### config.mk
export PLATFORM = ihp-sg13g2
export DESIGN_NAME = sr_latch_driver
export DESIGN_NICKNAME = d
export VERILOG_FILES = /design/src/rtl/sr_latch_driver.sv
export SDC_FILE = /design/constraint.sdc
export NUM_CORES = 1
export LEC_CHECK = 0
export ABC_AREA = 0
export BUFFER_PORTS_ARGS = -buffer_cell sg13g2_buf_4
export CAP_MARGIN = 20
export CORE_ASPECT_RATIO = 2
export CORE_MARGIN = 20
export CORE_UTILIZATION = 50
export CTS_CLUSTER_SIZE = 7
export DETAILED_ROUTE_END_ITERATION = 10
export GPL_TIMING_DRIVEN = 0
export PLACE_DENSITY = 0.74
export SLEW_MARGIN = 30
export SYNTH_ARGS = -nofsm -noshare
export SYNTH_HDL_FRONTEND = slang
export SYNTH_SLANG_ARGS = --single-unit
### constraint.sdc
create_clock -name clk -period 1.15 [get_ports clk]
set_input_delay 0.1725 -clock clk [delete_from_list [all_inputs] [get_ports clk]]
set_output_delay 0.1725 -clock clk [all_outputs]
set_load 0.02 [all_outputs]
### src/rtl/sr_latch_driver.sv
// sr_latch_driver: accepts set/reset requests and sequences S/R/E (setup, enable pulse, hold)
// for a gated SR latch. Optional Q tracking/checking is enabled by `define SR_DRV_QMODEL_EN.
module sr_latch_driver #(
   parameter int SETUP_CYC = 1,
   parameter int PULSE_CYC = 2,
   parameter int HOLD_CYC  = 1,
   parameter int CNT_W     = 8
) (
   input  logic             clk,
   input  logic             rst,
   input  logic             req_valid,
   output logic             req_ready,
   input  logic             set_req,
   input  logic             rst_req,
   output logic             S,
   output logic             R,
   output logic             E,
   output logic             busy,
   output logic [CNT_W-1:0] cmd_cnt,
   output logic [CNT_W-1:0] illegal_cnt,
   output logic             q_model,
   input  logic             Q,
   output logic             q_mismatch,
   output logic [1:0]       o_dbg_state
);

   typedef enum logic [1:0] {
      ST_IDLE  = 2'd0,
      ST_SETUP = 2'd1,
      ST_PULSE = 2'd2,
      ST_HOLD  = 2'd3
   } state_t;

   localparam int               PULSE_EFF  = (PULSE_CYC < 1) ? 1 : PULSE_CYC;
   localparam logic [15:0]      SETUP_LAST = 16'(SETUP_CYC - 1);
   localparam logic [15:0]      PULSE_LAST = 16'(PULSE_EFF - 1);
   localparam logic [15:0]      HOLD_LAST  = 16'(HOLD_CYC - 1);
   localparam logic [CNT_W-1:0] CNT_ONE    = CNT_W'(1);

   state_t           r_state, w_state_nxt;
   logic [15:0]      r_cnt, w_cnt_nxt;
   logic             r_dir, w_dir_nxt;
   logic             r_s, r_r, r_e;
   logic             w_s_nxt, w_r_nxt, w_e_nxt;
   logic [CNT_W-1:0] r_cmd_cnt, r_illegal_cnt;
   logic             w_accept, w_is_set, w_is_rst, w_illegal, w_enter_pulse;

   // Valid/ready: a request transfers on a clk edge where req_valid & req_ready; req_ready is
   // high exactly in IDLE, and set_req/rst_req are only looked at on that edge.
   assign req_ready = (r_state == ST_IDLE);
   assign busy      = (r_state != ST_IDLE);
   assign w_accept  = req_valid && (r_state == ST_IDLE);
   assign w_is_set  = set_req && !rst_req;
   assign w_is_rst  = rst_req && !set_req;
   assign w_illegal = set_req && rst_req;

   always_comb begin
      w_state_nxt = r_state;
      w_cnt_nxt   = r_cnt;
      w_dir_nxt   = r_dir;
      case (r_state)
         ST_IDLE: begin
            if (w_accept && (w_is_set || w_is_rst)) begin
               w_dir_nxt   = w_is_set;
               w_cnt_nxt   = '0;
               w_state_nxt = (SETUP_CYC > 0) ? ST_SETUP : ST_PULSE;
            end
         end
         ST_SETUP: begin
            if (r_cnt == SETUP_LAST) begin
               w_state_nxt = ST_PULSE;
               w_cnt_nxt   = '0;
            end else begin
               w_cnt_nxt = r_cnt + 16'd1;
            end
         end
         ST_PULSE: begin
            if (r_cnt == PULSE_LAST) begin
               w_state_nxt = (HOLD_CYC > 0) ? ST_HOLD : ST_IDLE;
               w_cnt_nxt   = '0;
            end else begin
               w_cnt_nxt = r_cnt + 16'd1;
            end
         end
         ST_HOLD: begin
            if (r_cnt == HOLD_LAST) begin
               w_state_nxt = ST_IDLE;
               w_cnt_nxt   = '0;
            end else begin
               w_cnt_nxt = r_cnt + 16'd1;
            end
         end
         default: begin
            w_state_nxt = ST_IDLE;
            w_cnt_nxt   = '0;
         end
      endcase
      // Outputs are registered from the next state so S/R/E line up with the state register.
      w_s_nxt       = (w_state_nxt != ST_IDLE) && w_dir_nxt;
      w_r_nxt       = (w_state_nxt != ST_IDLE) && !w_dir_nxt;
      w_e_nxt       = (w_state_nxt == ST_PULSE);
      w_enter_pulse = (w_state_nxt == ST_PULSE) && (r_state != ST_PULSE);
   end

   always_ff @(posedge clk) begin
      if (rst) begin
         r_state       <= ST_IDLE;
         r_cnt         <= '0;
         r_dir         <= 1'b0;
         r_s           <= 1'b0;
         r_r           <= 1'b0;
         r_e           <= 1'b0;
         r_cmd_cnt     <= '0;
         r_illegal_cnt <= '0;
      end else begin
         r_state <= w_state_nxt;
         r_cnt   <= w_cnt_nxt;
         r_dir   <= w_dir_nxt;
         r_s     <= w_s_nxt;
         r_r     <= w_r_nxt;
         r_e     <= w_e_nxt;
         if (w_enter_pulse)
            r_cmd_cnt <= r_cmd_cnt + CNT_ONE;
         if (w_accept && w_illegal && (r_illegal_cnt != '1))
            r_illegal_cnt <= r_illegal_cnt + CNT_ONE;
      end
   end

   assign S           = r_s;
   assign R           = r_r;
   assign E           = r_e;
   assign cmd_cnt     = r_cmd_cnt;
   assign illegal_cnt = r_illegal_cnt;
   assign o_dbg_state = r_state;

`ifdef SR_DRV_QMODEL_EN
   logic r_q_pend, r_q_pend_val, r_q_model, r_q_mismatch;

   // q_model lands one cycle after E falls; Q is not compared while that update is pending,
   // because the latch already followed the pulse.
   always_ff @(posedge clk) begin
      if (rst) begin
         r_q_pend     <= 1'b0;
         r_q_pend_val <= 1'b0;
         r_q_model    <= 1'b0;
         r_q_mismatch <= 1'b0;
      end else begin
         r_q_pend <= (r_state == ST_PULSE) && (w_state_nxt != ST_PULSE);
         if ((r_state == ST_PULSE) && (w_state_nxt != ST_PULSE))
            r_q_pend_val <= r_dir;
         if (r_q_pend)
            r_q_model <= r_q_pend_val;
         if ((r_state == ST_IDLE) && !r_q_pend && (Q != r_q_model))
            r_q_mismatch <= 1'b1;
      end
   end

   assign q_model    = r_q_model;
   assign q_mismatch = r_q_mismatch;
`else
   logic w_unused_q;
   assign w_unused_q = Q;
   assign q_model    = 1'b0;
   assign q_mismatch = 1'b0;
`endif

endmodule
==> results_dict.tcl, run 1 <==
set metrics [dict create \
    status "finished with violations" \
    violations "negative setup slack" \
    tightest_slew_ns 0.2651 \
    path_buf_inv 3 \
    p_switching_uw 636.4 \
    grt_max_degree 9 \
    post-route-period-util 1.019 \
    fin_skew_ns 0.007782 \
    synth_seq_cells 38 \
    ys_types 37 \
    drt_iter0_drc 210 \
    max_stage_delay_ns 0.20 \
    initial_utilization 0.5255 \
    core_area_um2 8083 \
    required_ns 1.24 \
    synthToLayoutAreaGrowth_pct 33.92 \
    maxCapViolCount 0 \
    sw_frac_of_total 0.2087 \
    fill_cells 404 \
    avgSynthCellArea_um2 15.50 \
    grt_antenna_before_repair 0 \
    startpoint_type "flop" \
    boundaryPins 31 \
    die_w_um 105.2 \
    path_max_fanout 8 \
    grtUsageTotal 0.07857 \
    worst_slew_margin_rel 0.8943 \
    hpwl_mm 6.485 \
    clock_sinks 38 \
    htreeDepth 3 \
    drive_gt1_frac 0.2321 \
    drt_pass1_iterations 4 \
    root_buffer "buf_4" \
    rsz0062_at_grt "yes" \
    nets 411 \
    fmax_ghz 0.8534 \
    die_h_um 170.3 \
    power_frac_seq 0.608 \
    vias 2498 \
    cts_buffers 9 \
    criticalPathCategory "flop to flop" \
    via_per_inst 6.168 \
    synthFlopType "dfrbpq_1" \
    drv_fanout 0 \
    yosysWarnings 1 \
    drc 0 \
    grt-ovfl-total 0 \
    io_buffers 25 \
    hold_class "input pin to flop" \
    worstSetupEndpointType "flop" \
    whs_path_depth 4 \
    clk_path_buf_depth 2 \
    p_leak_nw 179.9 \
    p_int_mw 2.413 \
    rows 33 \
    grt_pass1_vias 2236 \
    grt_pass1_wl_mm 15.01 \
    clock_latency_ns 0.23 \
    critPathTopFamily "simple AND/OR/NAND/NOR gates" \
    path_cells "nor4_2 -> nand4_1 -> buf_2 -> buf_8 -> buf_16 -> or3_1 -> a21oi_1" \
    fin_ws_ns -0.02184 \
    setup_viol 8 \
    p_per_area_nw_per_um2 536.2 \
    drv_slew 0 \
    p_clk_frac 0.197 \
    cts_tree "built" \
    die_area_um2 17920 \
    netlist_area_um2 4248 \
    synth_cells 274 \
    preCtsSetupSlack_ns -0.3519 \
    gp_congestion 0.4929 \
    worstRegToRegCells 7 \
    arrival_ns 1.26 \
    hold_buffers 0 \
    n_antenna_cell 0 \
    ys_seq_area_frac 0.4383 \
    period_minus_slack_ns 1.172 \
    critPathSlowestCell "dfrbpq_2" \
    ant_nets 0 \
    crit_cells 7 \
    tns_ns -0.1061 \
    cts.clk_slew.worst_paths_ns 0.05 \
    pwr-share-comb 0.195 \
    finalHoldViolations 0 \
    route.final.wire_length_mm 9.618 \
    wl_per_cell_um 23.75 \
    tapCellCount 0 \
    ir_drop_uv 3957 \
]
registers in the layout, indices dropped and copies added, names as in the netlist:
name / count
illegal_cnt: 8
r_dir: 1
r_cnt: 16
o_dbg_state: 2
E: 1
S: 1
cmd_cnt: 8
R: 1
per-stage QoR:
stage	util	total power [mW]	instances	hold slack, ns	instance area [um2]
5_1_grt	0.7037	3.165	405	0.2055	5688
6_report	0.7037	3.050	405	0.2185	5688
3_5_place_dp	0.6171	2.284	351	0.3187	4988
3_3_place_gp	0.6045	2.252	337	0.3054	4886
2_1_floorplan	-	2.127	312	0.3044	4523
4_1_cts	0.6817	3.012	393	0.1955	5510
tightest hold or removal path: cells and delay by family:
kind / cells / cell delay (ns)
AND/OR/NAND/NOR: 2 / 0.09
buffers and inverters: 1 / 0.08
AO/OA/AOI/OAI: 1 / 0.08
cell families after synthesis:
logic type / synth area share
and+or+nand+nor: 0.3251
AOI/OAI and AO/OA: 0.1277
DFF: 0.4383
buffers and inverters: 0.06878
muxes: 0.02990
xor gates and xnor gates: 0.006835
other: 0.003417
power groups by stage:
stage	combinational (mW)	sequential, mW	clock [mW]
after floorplan	0.248	1.88	0
after global placement	0.382	1.87	0
after detailed placement	0.412	1.87	0
after CTS	0.536	1.85	0.622
after global routing	0.633	1.85	0.679
final	0.595	1.85	0.601
Yosys cell counts, drive strengths merged, types with 2 or more instances:
master,number,share of area
buf,18,0.048
and4,2,0.0068
nand4,14,0.036
and2,11,0.023
nor2,15,0.026
a21oi,28,0.060
or3,11,0.033
nand2b,5,0.011
nand3,14,0.030
o21ai,21,0.045
nand3b,4,0.012
and3,5,0.015
mux2,7,0.030
inv,16,0.021
nor4,13,0.046
a21o,2,0.0060
dfrbpq,38,0.44
or2,3,0.0068
a22oi,4,0.010
nor2b,6,0.014
nor3,17,0.040
nand2,13,0.022
a221oi,2,0.0068
routing by layer:
layer / vias to the layer above / wire length [um] / GRT usage
Metal1: 1243 / - / -
Metal2: 1149 / 5551 / 0.2433
Metal3: 106 / 3342 / 0.09039
Metal4: 0 / 723 / 0.001376
Metal5: - / 0 / 0
final cells by class:
class | instances | area (um2) | area share
inverter | 16 | 87.09 | 0.01531
clock inverter | 2 | 10.89 | 0.001914
multi-input combinational | 200 | 2165 | 0.3805
tie | 40 | 290.3 | 0.05104
sequential | 38 | 1885 | 0.3314
timing repair buffer | 85 | 972.5 | 0.1710
buffer | 15 | 147.0 | 0.02584
clock buffer | 9 | 130.6 | 0.02297
layout by cell type, fill, tap and decap left out, types with 14 or more instances in the layout:
master,n
nor2_1,14
inv_1,18
nand3_1,14
buf_1,49
dfrbpq_1,25
o21ai_1,21
a21oi_1,26
tiehi,38
nand4_1,14
buf_4,39
final timing paths:
check,from,endpoint,slack [ns]
max,r_cnt[7]$_SDFFE_PP0P_,cmd_cnt[7]$_SDFFE_PP0P_,-0.02
max reg2reg,r_cnt[7]$_SDFFE_PP0P_,cmd_cnt[7]$_SDFFE_PP0P_,-0.02
min reg2reg,cmd_cnt[7]$_SDFFE_PP0P_,cmd_cnt[7]$_SDFFE_PP0P_,0.33
min,set_req,R$_SDFF_PP0_,0.22
what timing repair did:
item / CTS / global route
setup buffers: 34 / 14
setup endpoints to repair: 37 / 34
endpoints found under the hold margin: 0 / 0
pin swaps: 11 / 21
gates resized for setup: 36 / 22
(Power assumes the default switching activity.)
==> inputs of run 2 (changes only) <==
Settings changed: SETUP_SLACK_MARGIN set to 0.02.
==> run 2 against run 1 <==
  * The flow still finishes with violations (negative setup slack)
  * Routed wire length rose by 0.53%
  * Sequential power about the same
  * Global-route usage is essentially flat
  * First-iteration DRC count decreased by 26%
  * Setup slack worse by 0.0037 ns
  * Hold slack improved by 0.0078 ns
  * Maximum frequency fell by 0.32%
  * Non-clock buffer count grew 1
  * Die area is the same
  * Clock power barely moved
==> results_dict.tcl, run 2 (synthesized netlist as in run 1, its figures left out) <==
set metrics [dict create \
    final_cell_mix "buf_1 (49), tiehi (38), buf_4 (37), dfrbpq_1 (26), a21oi_1 (25)" \
    ir_drop_uv 3958 \
    dr_wl_metal3_mm 3.316 \
    grt-ovfl-total 0 \
    p_clk_frac 0.196 \
    initial_utilization 0.5255 \
    status "finished with violations" \
    fin_skew_ns 0.007114 \
    via_per_inst 6.135 \
    worstRegToRegCells 6 \
    tightest_slew_ns 0.2652 \
    cts_buffers 9 \
    synthToLayoutAreaGrowth_pct 36.14 \
    hold_path_startpoint "set_req" \
    p_per_area_nw_per_um2 533.9 \
    core_area_um2 8083 \
    nets 412 \
    p_switching_uw 650.9 \
    clock_sinks 38 \
    required_ns 1.25 \
    vias 2491 \
    arrival_ns 1.28 \
    wl_per_cell_um 23.82 \
    boundaryPins 31 \
    gp_congestion 0.4929 \
    rows 33 \
    holdWs_ns 0.2262 \
    final_common_cell "buf_1" \
    criticalPathCategory "flop to flop" \
    drv_slew 0 \
    hold_class "input pin to flop" \
    ant_nets 0 \
    post-route-period-util 1.022 \
    grt_pass1_wl_mm 15.07 \
    die_area_um2 17920 \
    htreeDepth 3 \
    rsz0062_at_grt "yes" \
    r2r-end "S$_SDFF_PP0_" \
    setup_viol 4 \
    grt_max_degree 9 \
    p_int_mw 2.436 \
    final_util 0.7154 \
    io_buffers 25 \
    clock_latency_ns 0.23 \
    die_w_um 105.2 \
    wl_metal4_um 722 \
    startpoint_type "flop" \
    drt_pass1_iterations 4 \
    largest_reg_flops 16 \
    period_minus_slack_ns 1.176 \
    wl_metal2_mm 5.630 \
    preCtsSetupSlack_ns -0.3519 \
    die_h_um 170.3 \
    cts_tree "built" \
    n_antenna_cell 0 \
    cts.clk_slew.worst_paths_ns 0.05 \
    top_register "r_cnt" \
    drv_fanout 0 \
    maxCapViolCount 0 \
    power_frac_seq 0.600 \
    hpwl_mm 6.485 \
    tapCellCount 0 \
    drc 0 \
    drive_gt1_frac 0.2463 \
    fin_ws_ns -0.02557 \
    p_total_mw 3.087 \
    r2r_slack_ns -0.03 \
    reg2reg_from "r_cnt[12]$_SDFFE_PP0P_" \
    grt_antenna_before_repair 0 \
    path_max_fanout 5 \
    hold_buffers 0 \
    clk_path_buf_depth 2 \
    worst_slew_margin_rel 0.8943 \
    finalHoldViolations 0 \
    sw_frac_of_total 0.2108 \
    worstSetupEndpointType "flop" \
    whs_path_depth 4 \
    pwr-share-comb 0.204 \
    route.final.wire_length_mm 9.669 \
    violations "negative setup slack" \
    min_to "R$_SDFF_PP0_" \
    root_buffer "buf_4" \
    fmax_ghz 0.8506 \
    grt_pass1_vias 2246 \
    p_leak_nw 176.1 \
    drt_iter0_drc 155 \
    grtUsageTotal 0.07886 \
]
==> run 2: cell types whose count changed in the layout (fill, tap and decap cells not counted), moves of 2 or more <==
cell | before | now
buf_8 | 7 | 9
nor3_1 | 11 | 8
buf_4 | 39 | 37
nor3_2 | 6 | 9
==> run 2: critical path, stage by stage (launching register included) <==
cell and delay [ns]:
dfrbpq_2 0.20, nor4_2 0.19, buf_2 0.14, buf_2 0.08, and4_2 0.24, a21o_1 0.16, nor3_1 0.04
==> run 2: how the worst max path moves through the flow <==
stage	startpoint	end
5_1_grt	r_cnt[9]$_SDFFE_PP0P_	cmd_cnt[2]$_SDFFE_PP0P_
3_5_place_dp	o_dbg_state[0]$_SDFF_PP0_	r_cnt[8]$_SDFFE_PP0P_
6_report	r_cnt[12]$_SDFFE_PP0P_	S$_SDFF_PP0_
4_1_cts	o_dbg_state[0]$_SDFF_PP0_	illegal_cnt[4]$_SDFFE_PP0P_
3_3_place_gp	o_dbg_state[0]$_SDFF_PP0_	illegal_cnt[4]$_SDFFE_PP0P_
2_1_floorplan	o_dbg_state[0]$_SDFF_PP0_	illegal_cnt[3]$_SDFFE_PP0P_
==> run 2: layout make-up <==
class	instances	area, um2
Buffer	15	161.5
Clock inverter	2	10.89
Multi-Input combinational cell	200	2195
Inverter	16	88.91
Timing Repair Buffer	86	1022
Clock buffer	9	130.6
Fill cell	397	2301
Sequential cell	38	1883
Tie cell	40	290.3
==> run 2: metal layers <==
| metal | up-vias | GRT usage | share of wire |
|---|---|---|---|
| Metal5 | - | 0 | 0 |
| Metal4 | 0 | 0.001376 | 0.075 |
| Metal3 | 96 | 0.09121 | 0.34 |
| Metal2 | 1151 | 0.2436 | 0.58 |
| Metal1 | 1244 | - | - |
==> run 2: power groups by stage <==
stage	clock, mW	sequential (mW)	combinational [mW]
2_1_floorplan	0	1.88	0.248
3_3_place_gp	0	1.87	0.382
3_5_place_dp	0	1.87	0.412
4_1_cts	0.622	1.85	0.541
5_1_grt	0.679	1.85	0.670
6_report	0.604	1.85	0.630
==> run 2: repair_timing <==
item | in CTS | in global routing
setup endpoints to repair | 38 | 35
gates resized for setup | 38 | 28
pin swaps | 11 | 27
setup buffers | 35 | 14
==> run 2: metrics by stage <==
stage | instances | setup TNS [ns] | cell area [um2]
global route | 406 | -0.9203 | 5782
global placement | 337 | -0.4044 | 4886
floorplan | 312 | 0 | 4523
detailed placement | 351 | -8.563 | 4988
CTS | 394 | -0.004891 | 5521
finish | 406 | -0.07580 | 5782
